`src/rtl/pc_jump_pkg.sv`:
```
// Shared definitions for the program-counter unit.
// Contents: jump-mode encoding and the sequential instruction increment.
package pc_jump_pkg;

  typedef enum logic [1:0] {
    JP_RELATIVE = 2'd0,
    JP_TO_F     = 2'd1,
    JP_RETURN   = 2'd2,
    JP_RSVD     = 2'd3
  } jump_sel_e;

  localparam int unsigned INST_BYTES = 4;

endpackage

```
`src/rtl/pc_unit_if.sv`:
```
// Control-unit <-> pc_unit bus.
// master: the control unit drives step/stall/jump/jump_sel/link/alu_f/rel_addr
//         and observes the pc state and pulses.
// slave : pc_unit, the mirror image.
interface pc_unit_if #(
  parameter int XLEN = 32
);
  logic            step;
  logic            stall;
  logic            jump;
  logic [1:0]      jump_sel;
  logic            link;
  logic [XLEN-1:0] alu_f;
  logic [XLEN-1:0] rel_addr;
  logic [XLEN-1:0] inst_addr;
  logic [XLEN-1:0] cur_addr;
  logic [XLEN-1:0] ret_addr;
  logic            ras_empty;
  logic            ras_full;
  logic            misaligned;
  logic            ras_underflow;

  modport master (
    output step, stall, jump, jump_sel, link, alu_f, rel_addr,
    input  inst_addr, cur_addr, ret_addr, ras_empty, ras_full,
           misaligned, ras_underflow
  );

  modport slave (
    input  step, stall, jump, jump_sel, link, alu_f, rel_addr,
    output inst_addr, cur_addr, ret_addr, ras_empty, ras_full,
           misaligned, ras_underflow
  );
endinterface

```
`src/rtl/pc_unit_ras_stack.sv`:
```
// Circular return-address stack.
// Ports: clk/rst (sync, active high), push/pop with push_data,
//        top (combinational view of newest entry), empty/full (registered).
// A push into a full stack overwrites the oldest entry; push+pop together
// replaces the top in place. The caller must not pop an empty stack; such a
// pop is ignored here anyway.
module ras_stack #(
  parameter int XLEN      = 32,
  parameter int RAS_DEPTH = 4
) (
  input  logic            clk,
  input  logic            rst,
  input  logic            push,
  input  logic            pop,
  input  logic [XLEN-1:0] push_data,
  output logic [XLEN-1:0] top,
  output logic            empty,
  output logic            full
);
  localparam int PW = $clog2(RAS_DEPTH);
  localparam int CW = $clog2(RAS_DEPTH + 1);

  logic [XLEN-1:0] mem [RAS_DEPTH];
  logic [PW-1:0]   wptr;      // next free slot; newest entry sits at wptr-1
  logic [PW-1:0]   top_ptr;
  logic [CW-1:0]   count, count_nxt;
  logic            pop_ok;

  assign top_ptr = wptr - PW'(1);
  assign top     = mem[top_ptr];
  assign pop_ok  = pop && (count != '0);

  always_comb begin
    count_nxt = count;
    if (push && !pop_ok) begin
      if (count != CW'(RAS_DEPTH)) count_nxt = count + CW'(1);
    end else if (pop_ok && !push) begin
      count_nxt = count - CW'(1);
    end
  end

  always_ff @(posedge clk) begin
    if (rst) begin
      wptr  <= '0;
      count <= '0;
      empty <= 1'b1;
      full  <= 1'b0;
    end else begin
      if (push && !pop_ok)      wptr <= wptr + PW'(1);
      else if (pop_ok && !push) wptr <= top_ptr;
      count <= count_nxt;
      empty <= (count_nxt == '0);
      full  <= (count_nxt == CW'(RAS_DEPTH));
    end
  end

  // Entry storage needs no reset: count gates every read that matters.
  always_ff @(posedge clk) begin
    if (!rst && push) begin
      if (pop_ok) mem[top_ptr] <= push_data;
      else        mem[wptr]    <= push_data;
    end
  end

endmodule

```
`src/rtl/pc_unit.sv`:
```
// Program-counter unit: fetch address, execute address, jump resolution
// and call/return tracking through a return-address stack.
// Ports: clk, rst (sync, active high), bus (pc_unit_if.slave) carrying
//        step/stall/jump/jump_sel/link/alu_f/rel_addr in and
//        inst_addr/cur_addr/ret_addr/ras_empty/ras_full/misaligned/
//        ras_underflow out.
// Priority: rst > stall > jump > step.
module pc_unit
  import pc_jump_pkg::*;
#(
  parameter int              XLEN         = 32,
  parameter logic [XLEN-1:0] RESET_VECTOR = '0,
  parameter int              RAS_DEPTH    = 4
) (
  input  logic       clk,
  input  logic       rst,
  pc_unit_if.slave   bus
);
  logic [XLEN-1:0] pc_q, cur_q, ret_q;
  logic            mis_q, und_q;
  logic [XLEN-1:0] target, link_addr, ras_top;
  logic            ras_empty, ras_full;
  logic            taken, bad_align, accept, do_step;
  logic            ras_push, ras_pop, mis_nxt, und_nxt;

  assign link_addr = cur_q + XLEN'(INST_BYTES);

  always_comb begin
    target = '0;
    case (jump_sel_e'(bus.jump_sel))
      JP_RELATIVE: target = cur_q + bus.rel_addr;
      JP_TO_F:     target = {bus.alu_f[XLEN-1:1], 1'b0};
      JP_RETURN:   target = ras_empty ? {bus.alu_f[XLEN-1:1], 1'b0} : ras_top;
      default:     target = '0;
    endcase
  end

  // Reserved jump mode is treated as "no jump" so step still applies.
  assign taken     = !bus.stall && bus.jump && (bus.jump_sel != JP_RSVD);
  assign bad_align = (target[1:0] != 2'b00);
  assign accept    = taken && !bad_align;
  assign do_step   = !bus.stall && !taken && bus.step;
  assign ras_push  = accept && bus.link;
  assign ras_pop   = accept && (bus.jump_sel == JP_RETURN) && !ras_empty;
  assign mis_nxt   = taken && bad_align;
  assign und_nxt   = taken && (bus.jump_sel == JP_RETURN) && ras_empty;

  always_ff @(posedge clk) begin
    if (rst) begin
      pc_q  <= RESET_VECTOR;
      cur_q <= RESET_VECTOR;
      ret_q <= '0;
      mis_q <= 1'b0;
      und_q <= 1'b0;
    end else begin
      mis_q <= mis_nxt;
      und_q <= und_nxt;
      if (accept) begin
        pc_q  <= target;
        cur_q <= target;
        if (bus.link) ret_q <= link_addr;
      end else if (do_step) begin
        cur_q <= pc_q;
        pc_q  <= pc_q + XLEN'(INST_BYTES);
      end
    end
  end

  ras_stack #(.XLEN(XLEN), .RAS_DEPTH(RAS_DEPTH)) u_ras (
    .clk       (clk),
    .rst       (rst),
    .push      (ras_push),
    .pop       (ras_pop),
    .push_data (link_addr),
    .top       (ras_top),
    .empty     (ras_empty),
    .full      (ras_full)
  );

  assign bus.inst_addr     = pc_q;
  assign bus.cur_addr      = cur_q;
  assign bus.ret_addr      = ret_q;
  assign bus.ras_empty     = ras_empty;
  assign bus.ras_full      = ras_full;
  assign bus.misaligned    = mis_q;
  assign bus.ras_underflow = und_q;

endmodule

```
`src/flat_wrapper.sv`:
```
// flat-port wrapper written by rule: the top's interface ports become plain ports
module pc_unit_flat import pc_jump_pkg::*;
#(
  parameter int              XLEN         = 32,
  parameter logic [XLEN-1:0] RESET_VECTOR = '0,
  parameter int              RAS_DEPTH    = 4
)
  (clk, rst, bus_step, bus_stall, bus_jump, bus_jump_sel, bus_link, bus_alu_f, bus_rel_addr, bus_inst_addr, bus_cur_addr, bus_ret_addr, bus_ras_empty, bus_ras_full, bus_misaligned, bus_ras_underflow);
  pc_unit_if #(.XLEN(XLEN)) bus_i ();
  input  logic clk;
  input  logic rst;
  input wire logic [$bits(bus_i.step)-1:0] bus_step;
  input wire logic [$bits(bus_i.stall)-1:0] bus_stall;
  input wire logic [$bits(bus_i.jump)-1:0] bus_jump;
  input wire logic [$bits(bus_i.jump_sel)-1:0] bus_jump_sel;
  input wire logic [$bits(bus_i.link)-1:0] bus_link;
  input wire logic [$bits(bus_i.alu_f)-1:0] bus_alu_f;
  input wire logic [$bits(bus_i.rel_addr)-1:0] bus_rel_addr;
  output wire logic [$bits(bus_i.inst_addr)-1:0] bus_inst_addr;
  output wire logic [$bits(bus_i.cur_addr)-1:0] bus_cur_addr;
  output wire logic [$bits(bus_i.ret_addr)-1:0] bus_ret_addr;
  output wire logic [$bits(bus_i.ras_empty)-1:0] bus_ras_empty;
  output wire logic [$bits(bus_i.ras_full)-1:0] bus_ras_full;
  output wire logic [$bits(bus_i.misaligned)-1:0] bus_misaligned;
  output wire logic [$bits(bus_i.ras_underflow)-1:0] bus_ras_underflow;
  assign bus_i.step = bus_step;
  assign bus_i.stall = bus_stall;
  assign bus_i.jump = bus_jump;
  assign bus_i.jump_sel = bus_jump_sel;
  assign bus_i.link = bus_link;
  assign bus_i.alu_f = bus_alu_f;
  assign bus_i.rel_addr = bus_rel_addr;
  assign bus_inst_addr = bus_i.inst_addr;
  assign bus_cur_addr = bus_i.cur_addr;
  assign bus_ret_addr = bus_i.ret_addr;
  assign bus_ras_empty = bus_i.ras_empty;
  assign bus_ras_full = bus_i.ras_full;
  assign bus_misaligned = bus_i.misaligned;
  assign bus_ras_underflow = bus_i.ras_underflow;
  pc_unit #(.XLEN(XLEN), .RESET_VECTOR(RESET_VECTOR), .RAS_DEPTH(RAS_DEPTH)) u_core (.clk(clk), .rst(rst), .bus(bus_i));
endmodule
```
`config.mk`:
```
export PLATFORM = ihp-sg13g2
export DESIGN_NAME = pc_unit_flat
export DESIGN_NICKNAME = d
export VERILOG_FILES = /design/src/rtl/pc_jump_pkg.sv /design/src/rtl/pc_unit_if.sv /design/src/rtl/pc_unit_ras_stack.sv /design/src/rtl/pc_unit.sv /design/src/flat_wrapper.sv
export SDC_FILE = /design/constraint.sdc
export NUM_CORES = 1
export LEC_CHECK = 0
export BUFFER_PORTS_ARGS = -buffer_cell sg13g2_buf_2
export CAP_MARGIN = 10
export CORE_UTILIZATION = 60
export CTS_CLUSTER_DIAMETER = 50
export DETAILED_ROUTE_END_ITERATION = 6
export GPL_ROUTABILITY_DRIVEN = 0
export PLACE_DENSITY = 0.84
export SLEW_MARGIN = 20
export SYNTH_ARGS = -nofsm -noshare
export SYNTH_HDL_FRONTEND = slang
export SYNTH_SLANG_ARGS = --single-unit
```
`constraint.sdc`:
```
create_clock -name clk -period 5.55 [get_ports clk]
set_input_delay 0.555 -clock clk [delete_from_list [all_inputs] [get_ports clk]]
set_output_delay 0.555 -clock clk [all_outputs]
set_load 0.01 [all_outputs]
```
Word-level counts from Yosys, hierarchy flattened
Memories as Yosys holds them, arrays and structs flattened.
Cells that the tools add are included.
{"block": "word_totals", "wordCells": 72, "ramBits": 128, "reg_bits": 105, "inputBits": 72, "latchBits": 0, "output_inout_bits": 100, "mem_count": 1, "rom_bits": 0}
{"name": "u_core.u_ras.mem", "depth": 4, "word_bits": 32, "rd": 1, "rd_clocked_by_memory_dff": 0, "write_ports": 1, "line_no": "pc_unit_ras_stack.sv:23", "rtl": "logic [XLEN-1:0] mem [RAS_DEPTH];"}
{"block": "op_classes", "n_mux": 20, "n_div": 0, "multipliers": 0, "n_lt_le_gt_ge": 0, "bitwise": 0, "n_eq_ne": 5, "shift": 0, "reduce_logical": 30, "n_addsub": 7}
{"cell": "32-bit two-way mux", "count": 6}
{"cell": "32-bit one-hot mux with 3 select lines", "count": 1}
{"cell": "32-bit by 3-bit adder with 32-bit output (second input constant)", "count": 2}
{"cell": "32-bit adder", "count": 1}
{"cell": "32-bit OR reduction", "count": 1}
{"cell": "1-bit logical AND", "count": 15}
{"cell": "3-bit two-way mux", "count": 3}
{"cell": "1-bit zero test", "count": 7}
{"cell": "1-bit two-way mux", "count": 7}
{"cell": "2-bit two-way mux", "count": 3}
{"cell": "2-bit nonzero test", "count": 3}
{"cell": "3-bit by 1-bit adder with 3-bit output (second input constant)", "count": 1}
{"cell": "3-bit equality test (second input constant)", "count": 1}
{"cell": "3-bit zero test", "count": 1}
{"cell": "3-bit != test (second input constant)", "count": 1}
{"cell": "3-bit nonzero test", "count": 1}
{"cell": "3-bit by 1-bit subtractor with 3-bit output (second input constant)", "count": 1}
{"cell": "2-bit by 1-bit adder with 2-bit output (second input constant)", "count": 1}
{"cell": "2-bit by 1-bit equality test with 1-bit output (second input constant)", "count": 1}
{"cell": "2-bit equality test (second input constant)", "count": 1}
{"cell": "2-bit zero test", "count": 1}
{"cell": "2-bit != test (second input constant)", "count": 1}
{"cell": "2-bit AND reduction", "count": 1}
{"cell": "2-bit by 1-bit subtractor with 2-bit output (second input constant)", "count": 1}

Depth between registers and ports, before layout
Gate-level depths: netlist of run 1.
An unclocked memory read counts as a cell.
{"block": "logic_depth", "word_depth": 15, "depth_mapped": 15}

Modules after synthesis
A second synthesis of run 1 with hierarchy kept.
{"block": "unflattened", "hier_cells": 1746, "hier_area_um2": 27409.0}
{"mod": "ras_stack", "area_per_inst_um2": 14079.7, "n_inst": 1, "cells_per_inst": 754, "seq_area_each_um2": 6613.5}
{"mod": "pc_unit", "area_per_inst_um2": 13329.3, "n_inst": 1, "cells_per_inst": 992, "seq_area_each_um2": 4604.9}

Worst setup path before layout of run 1
OpenSTA, ideal clock, no wires.
{"block": "synth_path", "path_kind": "in2reg", "startpoint": "input bus_rel_addr[1]", "endpoint": "register u_core.pc_q[24], in the netlist u_core.bus.inst_addr[24]", "slack_ns": 3.254, "arrival_time_ns": 2.157, "path_stages": 13, "n_path_buf": 2, "setup_time_ns": 0.138, "required_ns": 5.412, "path_cell_list": "o21ai_1 -> buf_2 -> a221oi_1 -> or2_1 -> a221oi_1 -> buf_2 -> nand2b_1 -> nand3_1 -> o21ai_1 -> o21ai_1 -> a21o_1 -> xnor2_1 -> a221oi_1"}
{"block": "synth_via", "elab_chain_cells": 6, "elab_cells_between_ends": 7, "cone_classes": "1 x add/sub; 2 x mux; 4 x reduce/logical"}
{"element": "start: declaration", "line_no": "flat_wrapper.sv:18", "rtl": "input wire logic [$bits(bus_i.rel_addr)-1:0] bus_rel_addr;"}
{"element": "32-bit adder *", "line_no": "pc_unit.sv:31", "rtl": "JP_RELATIVE: target = cur_q + bus.rel_addr;"}
{"element": "32-bit one-hot mux with 3 select lines *", "line_no": "pc_unit.sv:30", "rtl": "case (jump_sel_e'(bus.jump_sel))"}
{"element": "2-bit nonzero test", "line_no": "pc_unit.sv:40", "rtl": "assign bad_align = (target[1:0] != 2'b00);"}
{"element": "1-bit zero test", "line_no": "pc_unit.sv:41", "rtl": "assign accept = taken && !bad_align;"}
{"element": "1-bit logical AND", "line_no": "pc_unit.sv:41"}
{"element": "32-bit two-way mux / 2-bit nonzero test (equally long branches)"}
{"element": "end signal: assignment", "line_no": "pc_unit.sv:59", "rtl": "pc_q <= target;"}
{"element": "end signal: assignment", "line_no": "pc_unit.sv:64", "rtl": "pc_q <= pc_q + XLEN'(INST_BYTES);"}
{"element": "end: declaration", "line_no": "pc_unit.sv:19", "rtl": "logic [XLEN-1:0] pc_q, cur_q, ret_q;"}
Mark *: on every way between the ends. The rest lies on a longest branch, timed or not.
A chain may end at the register's enable or synchronous reset.

Worst setup path after layout of run 1
{"block": "layout_path", "startpoint": "register u_core.u_ras.wptr[0]", "endpoint": "memory u_core.u_ras.mem[3][4]"}
{"block": "layout_via", "elab_chain_cells": 15, "elab_cells_between_ends": 21, "cone_classes": "1 x add/sub; 10 x mux; 9 x reduce/logical; 1 x memory"}
{"element": "start: declaration", "line_no": "pc_unit_ras_stack.sv:24", "rtl": "logic [PW-1:0] wptr;"}
{"element": "start signal: assignment", "line_no": "pc_unit_ras_stack.sv:49", "rtl": "if (push && !pop_ok) wptr <= wptr + PW'(1);"}
{"element": "start signal: assignment", "line_no": "pc_unit_ras_stack.sv:50", "rtl": "else if (pop_ok && !push) wptr <= top_ptr;"}
{"element": "2-bit by 1-bit subtractor with 2-bit output", "line_no": "pc_unit_ras_stack.sv:29", "rtl": "assign top_ptr = wptr - PW'(1);"}
{"element": "memory 4 x 32 bit"}
{"element": "32-bit two-way mux", "line_no": "pc_unit.sv:33", "rtl": "JP_RETURN: target = ras_empty ? {bus.alu_f[XLEN-1:1], 1'b0} : ras_top;"}
{"element": "32-bit one-hot mux with 3 select lines", "line_no": "pc_unit.sv:30"}
{"element": "2-bit nonzero test", "line_no": "pc_unit.sv:40"}
{"element": "1-bit zero test", "line_no": "pc_unit.sv:41"}
{"element": "1-bit logical AND", "line_no": "pc_unit.sv:41"}
{"element": "1-bit logical AND (2 in series)", "line_no": "pc_unit.sv:44", "rtl": "assign ras_pop = accept && (bus.jump_sel == JP_RETURN) && !ras_empty;"}
{"element": "1-bit logical AND", "line_no": "pc_unit_ras_stack.sv:31", "rtl": "assign pop_ok = pop && (count != '0);"}
{"element": "1-bit two-way mux", "line_no": "pc_unit_ras_stack.sv:60", "rtl": "if (pop_ok) mem[top_ptr] <= push_data;"}
{"element": "1-bit two-way mux", "line_no": "pc_unit_ras_stack.sv:59", "rtl": "if (!rst && push) begin"}
{"element": "1-bit two-way mux (implied by the code)", "line_no": "pc_unit_ras_stack.sv:61", "rtl": "else mem[wptr] <= push_data;"}
{"element": "32-bit OR reduction (no source line)"}
{"element": "2-bit two-way mux (no source line) / 1-bit two-way mux (equally long branches)"}
{"element": "end: declaration", "line_no": "pc_unit_ras_stack.sv:23"}
Parallel ways exist; a longest one is shown, timed or not.

==> results of run 1 <==
[routing by layer]
| layer | wire, µm | up-vias | global-route usage, % |
|---|---|---|---|
| Metal5 | 4 | - | 0 |
| Metal4 | 3160 | 2 | 0.671 |
| Metal3 | 24600 | 480 | 20.4 |
| Metal2 | 27100 | 5537 | 30.9 |
| Metal1 | - | 6219 | - |
[worst max-delay path, delay by kind of cell, from the launching register on]
kind	cells	cell delay (ns)
AO/OA/AOI/OAI	4	0.50
buffers and inverters	4	0.74
flip-flops	1	0.27
multiplexers	1	0.29
AND/OR/NAND/NOR	5	1.11
[registers in the layout, indices dropped and copies added (netlist names), 2 cells and up]
name and flops:
u_core.u_ras.mem 124, u_core.bus.cur_addr 31, u_core.bus.ret_addr 31, u_core.bus.inst_addr 30, u_core.u_ras.count 3, u_core.u_ras.wptr 2
[layout make-up]
cell class	count	area share, %
Clock buffer	51	7.14
Clock inverter	18	0.408
Inverter	41	0.761
Multi-Input combinational cell	1137	40.1
Sequential cell	225	37.6
Tie cell	227	5.62
Timing Repair Buffer	297	8.39
[cell families (layout without fill, tap and decap cells)]
group	count (synthesis)	after routing	synth area share [%]
and+or+nand+nor	590	590	20.4
AOI/OAI and AO/OA	405	405	16.5
DFF	225	225	45.5
buffers and inverters	191	407	5.84
xor gates and xnor gates	101	101	6.05
muxes	41	41	5.63
other	2	227	0.0599
[power groups by stage]
| stage | sequential, mW | clock, mW | combinational, mW |
|---|---|---|---|
| 2_1_floorplan | 2.34 | 0 | 0.253 |
| 3_3_place_gp | 2.35 | 0 | 0.349 |
| 3_5_place_dp | 2.36 | 0 | 0.361 |
| 4_1_cts | 2.34 | 1.77 | 0.367 |
| 5_1_grt | 2.35 | 1.83 | 0.414 |
| 6_report | 2.34 | 1.77 | 0.377 |
[worst min-delay path by stage]
| stage | from | end | slack [ns] | cells past startpoint |
|---|---|---|---|---|
| CTS | u_core.u_ras.mem[3][21]$_DFFE_PP_ | u_core.u_ras.mem[3][21]$_DFFE_PP_ | 0.28 | 2 |
| detailed placement | u_core.u_ras.mem[2][31]$_DFFE_PP_ | u_core.u_ras.mem[2][31]$_DFFE_PP_ | 0.28 | 2 |
| global placement | u_core.u_ras.mem[0][31]$_DFFE_PP_ | u_core.u_ras.mem[0][31]$_DFFE_PP_ | 0.27 | 2 |
| finish | u_core.u_ras.mem[0][9]$_DFFE_PP_ | u_core.u_ras.mem[0][9]$_DFFE_PP_ | 0.28 | 2 |
| global route | u_core.u_ras.mem[1][23]$_DFFE_PP_ | u_core.u_ras.mem[1][23]$_DFFE_PP_ | 0.30 | 2 |
| floorplan | u_core.u_ras.mem[0][12]$_DFFE_PP_ | u_core.u_ras.mem[0][12]$_DFFE_PP_ | 0.26 | 2 |
[per-stage QoR]
stage | hold WS, ns | setup WS (ns) | cells
floorplan | 0.262 | 3.25 | 1780
global placement | 0.270 | 2.55 | 1927
detailed placement | 0.277 | 2.45 | 1927
CTS | 0.285 | 2.53 | 1996
global route | 0.298 | 2.20 | 1996
finish | 0.284 | 2.50 | 1996
[cells in the final DEF (no fill, tap or decap)]
master      n
nand2_1   235
o21ai_1   226
dfrbpq_1  225
tiehi     225
buf_2     168
buf_1     129
nor2_1    119
a21oi_1   100
xnor2_1    60
inv_1      51
nand3_1    42
nor3_1     41
xor2_1     41
buf_16     41
a221oi_1   38
and2_1     32
mux4_1     31
a22oi_1    24
nand2b_1   23
a21o_1     16
or2_1      16
nand4_1    14
nor2b_1    14
and3_1     13
and4_1     12
nor4_1     11
mux2_1     10
buf_8      10
inv_2       6
or3_1       5
nand3b_1    4
or4_1       3
nor2_2      2
nor4_2      2
tielo       2
inv_4       2
and3_2      1
nand2_2     1
a21oi_2     1
==> results.cfg, run 1 <==
[grt]
grt_max_degree = 9
globalRouteOverflowTotal = 0
grt_pass1_wl_um = 83600
antenna_found_initial = 0
grtUsageTotal_pct = 12.7
first_global_vias = 12000

[sta]
clock_skew_ns = 0.00659
timing.final.crit_share_pct = 55.0
drv_slew = 0
min_period_ns = 3.05
max_freq_ghz = 0.328
setup_violations = 0
drv_fanout = 0
tightest_slew_ns = 0.469
tns_ns = 0
hold_viol_final = 0
rsz0062_at_grt = false
slew_headroom_pct = 81.3

[route]
drt-initial-drc-count = 1003
drc = 0
wl_um = 54900
vias_per_cell = 6.13
firstDrtPassIters = 5
ant_nets = 0
dr_total_vias = 12200
wl_per_cell_um = 27.5

[floorplan]
tapCellCount = 0
coreArea_um2 = 39400
die_y_um = 236
die_area_um2 = 55700
die_x_um = 236
pin_count = 172
placementRows = 52
initial_core_util_pct = 61.4

[clocking]
clk_pin_slew_ns = 0.03
cts_tree = built
clock_latency_ns = 0.30
htree_levels = 3
cts_buffer_depth = 3
cts.sinks = 225
numCtsBuffers = 42
post-cts-setup-buffers = 0
cts-root-buf = buf_8
cts_hold_buf = 0
cts_resized = 0

[synth]
synth_flop_cell = dfrbpq_1
ys_ff_latch = 225
synth_area_um2 = 24200
yosys.area.top_type = dfrbpq_1
yosys.area.top_type_share_pct = 45.5
yosysMostFrequentCell = nand2_1
syn_area_per_cell_um2 = 15.6
syn_inst = 1555
ys_top_cells_by_count = 235 x nand2_1, 226 x o21ai_1, 225 x dfrbpq_1
synth_cell_type_count = 37
yosys-top-cells-area = dfrbpq_1 46%, o21ai_1 8.5%, nand2_1 7.0%
yosysSeqAreaShare_pct = 45.5
synth_warnings = 1

[finish]
fin_nets = 2043
diodes = 0
utilization_pct = 74.4
areaGrowthSynthToFinish_pct = 21.1
regArea_um2 = 11000
stdcell_area_um2 = 29300
multi_input_comb_area_um2 = 11800
drive_gt1_share_pct = 11.7
fillers = 1688

[power_and_ir_drop]
p_per_area_nw_per_um2 = 153
power_frac_seq_pct = 52.1
clkPwrFrac_pct = 39.5
internal_power_mw = 3.65
p_comb_share_pct = 8.4
p_switching_uw = 845
switching_share_pct = 18.8
power_mw = 4.49
power_leakage_nw = 828
vdd_drop_max_mv = 9.96

[min_path]
hp-class = register to register

[critical_path]
cp-start-kind = register
cp-end-kind = register
crit_path_frequent_cell = buf_1
crit_start = u_core.u_ras.wptr[0]$_SDFFE_PP0P_
crit_arrival_ns = 3.22
crit_end = u_core.u_ras.mem[3][4]$_DFFE_PP_
path_cells = mux4_1 -> nor2b_1 -> a21oi_1 -> a221oi_1 -> nor3_1 -> nand3_1 -> and3_1 -> o21ai_1 -> buf_1 -> buf_1 -> buf_1 -> buf_1 -> nand2_1 -> o21ai_1
reg2regPathDepth = 14
rr_endpoint = u_core.u_ras.mem[3][4]$_DFFE_PP_
r2r-start = u_core.u_ras.wptr[0]$_SDFFE_PP0P_
worst-setup-path-type = register to register
rrSetupSlack_ns = 2.50
cpMaxStageDelayCell = nand3_1
critical_path_required_ns = 5.72
slowest_delay_ns = 0.41
path_max_fanout = 8

[place]
dp_hpwl_um = 42800
port_buffers = 168
dpl_cell_area_um2 = 27100

[job]
drv_cap = 0

[run_status]
status = finished clean
Power figures use the tool's default switching activity.
==> inputs of run 2 (changes only) <==
--- a/config.mk
+++ b/config.mk
@@ -5,13 +5,14 @@
 export SDC_FILE = /design/constraint.sdc
 export NUM_CORES = 1
 export LEC_CHECK = 0
+export ABC_AREA = 1
 export BUFFER_PORTS_ARGS = -buffer_cell sg13g2_buf_2
 export CAP_MARGIN = 10
-export CORE_UTILIZATION = 60
+export CORE_UTILIZATION = 58
 export CTS_CLUSTER_DIAMETER = 50
 export DETAILED_ROUTE_END_ITERATION = 6
 export GPL_ROUTABILITY_DRIVEN = 0
-export PLACE_DENSITY = 0.84
+export PLACE_DENSITY = 0.82
 export SLEW_MARGIN = 20
 export SYNTH_ARGS = -nofsm -noshare
 export SYNTH_HDL_FRONTEND = slang
==> constraint.sdc (replaced) <==
create_clock -name clk -period 2.81 [get_ports clk]
set_input_delay 0.281 -clock clk [delete_from_list [all_inputs] [get_ports clk]]
set_output_delay 0.281 -clock clk [all_outputs]
set_load 0.01 [all_outputs]
==> results.cfg, run 2 <==
[synth]
syn_area_per_cell_um2 = 14.7
synth_area_um2 = 22800
yosysSeqAreaShare_pct = 48.5
yosys.area.top_type_share_pct = 48.5
synth_cell_type_count = 30
ys_top_cells_by_count = 225 x dfrbpq_1, 198 x nand2_1, 171 x a21oi_1, 171 x nor2_1, 149 x o21ai_1
synth_warnings = 1
syn_inst = 1552
ys_ff_latch = 225
synth_flop_cell = dfrbpq_1
yosys.area.top_type = dfrbpq_1
yosys-top-cells-area = dfrbpq_1 48%, a21oi_1 6.8%, nand2_1 6.3%
yosysMostFrequentCell = dfrbpq_1

[clocking]
htree_levels = 3
cts_tree = built
cts.sinks = 225
cts-root-buf = buf_8
cts_buffer_depth = 3
clock_latency_ns = 0.31
cts_hold_buf = 0
numCtsBuffers = 47
clk_pin_slew_ns = 0.03

[floorplan]
placementRows = 52
die_x_um = 233
coreArea_um2 = 38900
initial_core_util_pct = 58.5
die_y_um = 233
pin_count = 172
die_area_um2 = 54300
tapCellCount = 0

[power_and_ir_drop]
vdd_drop_max_mv = 10.2
p_switching_mw = 2.14
p_comb_share_pct = 12.3
power_mw = 10.1
p_per_area_nw_per_um2 = 323
clkPwrFrac_pct = 37.9
power_leakage_nw = 747
switching_share_pct = 21.3
internal_power_mw = 7.94
power_frac_seq_pct = 49.8

[finish]
fin_cells = 2326
stdcell_area_um2 = 31200
largest_register_ffs = 124
fin_nets = 2378
top_register = u_core.u_ras.mem
drive_gt1_share_pct = 18.9
diodes = 0
final_cell_mix = 361 x buf_1, 225 x tiehi, 221 x dfrbpq_1
mostFrequentLayoutCell = buf_1
areaGrowthSynthToFinish_pct = 37.1
fillers = 1419

[place]
port_buffers = 168
dp.cells = 2054
dpl_cell_area_um2 = 26700
dp_hpwl_um = 42300

[route]
drt-initial-drc-count = 1562
wl_metal4_um = 11000
wl_per_cell_um = 29.8
wl_um = 69400
ant_nets = 0
dr_total_vias = 14800
metal2_length_um = 30900
firstDrtPassIters = 5
drc = 0
vias_per_cell = 6.34
metal3_length_um = 27100

[sta]
tightest_slew_ns = 0.438
whs_ns = 0.196
rsz0062_at_grt = true
setup_slack_ns = -0.961
max_freq_ghz = 0.265
clock_skew_ns = 0.0121
slew_headroom_pct = 82.5
drv_fanout = 0
min_period_ns = 3.77
timing.final.crit_share_pct = 134
drv_slew = 0
setup_violations = 63
hold_viol_final = 0

[critical_path]
critical_path_required_ns = 2.96
crit_arrival_ns = 3.92
cp-end-kind = register
rrSetupSlack_ns = -0.96
r2r-start = u_core.bus.cur_addr[3]$_SDFFE_PP0P_
crit_family = simple AND/OR/NAND/NOR gates
crit_path_frequent_cell = buf_1
cpMaxStageDelayCell = dfrbpq_2
cp-start-kind = register
rr_endpoint = u_core.bus.cur_addr[18]$_SDFFE_PP0P_
path_max_fanout = 5
slowest_delay_ns = 0.20
path_buf_inv = 12
worst-setup-path-type = register to register
reg2regPathDepth = 33

[grt]
grt_max_degree = 9
globalRouteOverflowTotal = 0
first_global_vias = 14000
grtUsageTotal_pct = 16.3
antenna_found_initial = 0
grt_pass1_wl_um = 102000

[min_path]
hp-class = primary input to register
hold_end = u_core.u_ras.wptr[1]$_SDFFE_PP0P_
min_from = rst
whs_path_depth = 2

[run_status]
violations = negative setup slack
status = finished, violations left

[job]
drv_cap = 0
==> run 2: power groups by stage <==
stage	registers, mW	logic [mW]	clock network, mW
floorplan	5.00	0.622	0
global placement	5.03	0.938	0
detailed placement	5.04	0.977	0
global route	5.05	1.33	3.94
CTS	5.01	1.04	3.79
finish	5.02	1.24	3.82
==> run 2: worst reg2reg max path, delay by kind of cell, from the launching register on <==
kind,cells,stage delay (ns)
flops,1,0.20
compound gates,3,0.37
simple gates,18,2.03
buf+inv,12,1.00
==> run 2: logic make-up after synthesis <==
group | synth area share (%)
buffers and inverters | 7.52
DFF | 48.5
AOI/OAI and AO/OA | 20.5
xor gates and xnor gates | 2.30
muxes | 1.91
and+or+nand+nor | 19.3
other | 0.0638
==> run 2: per-stage QoR <==
stage | worst slack, ns | utilization [%] | TNS (ns)
after global routing | -0.970 | 80.2 | -41.29
after detailed placement | -0.224 | 68.7 | -2.61
after floorplan | -0.139 | - | -1.18
after global placement | -0.138 | 68.7 | -0.912
after CTS | -0.113 | 79.7 | -1.83
final | -0.961 | 80.2 | -32.34
==> run 2: area by class of cell <==
cell class | count | area, µm² | share of cell area (%)
sequential | 225 | 11000 | 35.4
multi-input combinational | 1063 | 10400 | 33.2
timing repair buffer | 573 | 4750 | 15.2
clock buffer | 57 | 2300 | 7.38
tie | 227 | 1650 | 5.28
inverter | 169 | 1000 | 3.21
clock inverter | 12 | 99.8 | 0.320
==> run 2: worst max path at each step <==
| stage | start | end | slack (ns) | depth (start not counted) |
|---|---|---|---|---|
| after floorplan | u_core.bus.cur_addr[2]$_SDFFE_PP0P_ | u_core.bus.ret_addr[31]$_SDFFE_PP0P_ | -0.14 | 43 |
| after global placement | bus_rel_addr[1] | u_core.bus.inst_addr[31]$_SDFFE_PP0P_ | -0.14 | 39 |
| after detailed placement | bus_rel_addr[1] | u_core.bus.cur_addr[31]$_SDFFE_PP0P_ | -0.22 | 39 |
| after CTS | u_core.bus.cur_addr[3]$_SDFFE_PP0P_ | u_core.bus.ret_addr[6]$_SDFFE_PP0P_ | -0.11 | 41 |
| after global routing | u_core.bus.cur_addr[3]$_SDFFE_PP0P_ | u_core.bus.cur_addr[18]$_SDFFE_PP0P_ | -0.97 | 33 |
| final | u_core.bus.cur_addr[3]$_SDFFE_PP0P_ | u_core.bus.cur_addr[18]$_SDFFE_PP0P_ | -0.96 | 33 |
==> run 2: layer usage <==
layer	share of wire, %	vias up	track usage, %
Metal3	39	1384	22.4
Metal4	16	78	5.92
Metal1	-	6703	-
Metal5	0.65	-	0
Metal2	45	6591	39.5
==> run 2: repair_timing <==
item,CTS,global route
resized for setup,11,100
setup buffers,253,99
pin swaps,12,47
setup endpoints to repair,24,130
==> inputs of run 3 (changes only) <==
--- a/config.mk
+++ b/config.mk
@@ -8,6 +8,7 @@
 export ABC_AREA = 1
 export BUFFER_PORTS_ARGS = -buffer_cell sg13g2_buf_2
 export CAP_MARGIN = 10
+export CORE_MARGIN = 20
 export CORE_UTILIZATION = 58
 export CTS_CLUSTER_DIAMETER = 50
 export DETAILED_ROUTE_END_ITERATION = 6
==> results.cfg, run 3 (synthesis results as in run 2) <==
[run_status]
status = finished, violations left
violations = negative setup slack

[critical_path]
reg2regPathDepth = 43
cp-end-kind = register
critical_path_required_ns = 2.99
worst-setup-path-type = register to register
cp-start-kind = register
cpMaxStageDelayCell = dfrbpq_2
crit_path_frequent_cell = nor2_2
slowest_delay_ns = 0.21
crit_arrival_ns = 3.49
path_max_fanout = 5

[place]
post-place-ws_ns = -0.281
dpl_cell_area_um2 = 26700
port_buffers = 168
dp_hpwl_um = 43200
dp.cells = 2054

[grt]
use_metal3_pct = 19.5
globalRouteOverflowTotal = 0
grt_pass1_wl_um = 103000
grt.busiest_layer = Metal2
use_metal4_pct = 4.29
grt_max_degree = 9
antenna_found_initial = 0
first_global_vias = 14000
grtUsageTotal_pct = 15.6
use_metal2_pct = 41.7

[finish]
final_cell_mix = 383 x buf_1, 225 x tiehi, 221 x dfrbpq_1
top_register = u_core.u_ras.mem
drive_gt1_share_pct = 19.6
largest_register_ffs = 124
fin_cells = 2342
diodes = 0
areaGrowthSynthToFinish_pct = 37.2
stdcell_area_um2 = 31200
utilization_pct = 81.9
fin_nets = 2394
mostFrequentLayoutCell = buf_1

[power_and_ir_drop]
power_mw = 9.87
power_leakage_nw = 686
vdd_drop_max_mv = 8.52
p_per_area_nw_per_um2 = 316

[sta]
min_period_ns = 3.31
tightest_slew_ns = 0.379
drv_fanout = 0
setup_violations = 58
max_freq_ghz = 0.302
setup_slack_ns = -0.503
drv_slew = 0
clock_skew_ns = 0.0142
slew_headroom_pct = 84.9
hold_viol_final = 0
rsz0062_at_grt = true
timing.final.crit_share_pct = 118

[clocking]
htree_levels = 3
cts_hold_buf = 0
cts_buffer_depth = 3
cts.sinks = 225
clock_latency_ns = 0.31
numCtsBuffers = 46
cts_tree = built
cts-root-buf = buf_8
clk_pin_slew_ns = 0.03

[route]
ant_nets = 0
dr_total_vias = 14700
drc = 0
drt-initial-drc-count = 1552
wl_per_cell_um = 29.0
vias_per_cell = 6.28
wl_um = 67900
firstDrtPassIters = 5

[floorplan]
die_area_um2 = 56700
die_y_um = 238
pin_count = 172
coreArea_um2 = 38100
die_x_um = 238
initial_core_util_pct = 59.7
placementRows = 51
tapCellCount = 0

[min_path]
hp-class = primary input to register
whs_path_depth = 2

[job]
drv_cap = 0
-- run 3: changes by cell type in the layout (fill, tap and decap cells not counted), sizes merged --
| cell | previous run | this run |
|---|---|---|
| buf | 630 | 643 |
| inv | 181 | 184 |
-- run 3: worst max-delay path: cells and delay by family (launching register included) --
kind            cells  cell delay, ns
compound gates      1            0.07
xor+xnor            1            0.10
flops               1            0.21
simple gates       25            2.08
buf+inv            16            0.74
-- run 3: what timing repair did --
item	4_1_cts	5_1_grt
pin swaps	30	58
setup buffers	287	71
hold endpoints to repair	0	0
setup endpoints to repair	25	114
gates resized for setup	41	99
-- run 3: layout make-up --
| type | count | area (µm²) |
|---|---|---|
| fill | 1390 | 6900 |
| timing repair buffer | 590 | 4830 |
| multi-input combinational | 1063 | 10400 |
| sequential | 225 | 11000 |
| clock inverter | 15 | 109 |
| tie | 227 | 1650 |
| inverter | 169 | 1010 |
| clock buffer | 53 | 2160 |
-- run 3: path summary, 6_finish.rpt --
path         slack, ns                                 from                                   end
min reg2reg       0.29    u_core.u_ras.mem[2][16]$_DFFE_PP_     u_core.u_ras.mem[2][16]$_DFFE_PP_
max              -0.50  u_core.bus.cur_addr[2]$_SDFFE_PP0P_  u_core.bus.ret_addr[31]$_SDFFE_PP0P_
min               0.16                                  rst      u_core.bus.misaligned$_SDFF_PP0_
max reg2reg      -0.50  u_core.bus.cur_addr[2]$_SDFFE_PP0P_  u_core.bus.ret_addr[31]$_SDFFE_PP0P_
-- run 3: through the flow --
stage | hold WS [ns] | setup TNS, ns
2_1_floorplan | 0.266 | -1.18
3_3_place_gp | 0.278 | -1.74
3_5_place_dp | 0.282 | -3.89
4_1_cts | 0.143 | -2.66
5_1_grt | 0.135 | -26.22
6_report | 0.159 | -15.34
-- run 3: power breakdown --
part | switching, mW | internal [mW] | total, mW
combinational | 0.735 | 0.464 | 1.20
clock | 1.17 | 2.48 | 3.65
sequential | 0.179 | 4.84 | 5.02
-- run 3: routing by layer --
| layer | up-vias | routed length (µm) |
|---|---|---|
| Metal3 | 1124 | 24700 |
| Metal1 | 6745 | - |
| Metal2 | 6818 | 33700 |
| Metal4 | 14 | 9460 |
| Metal5 | - | 50 |
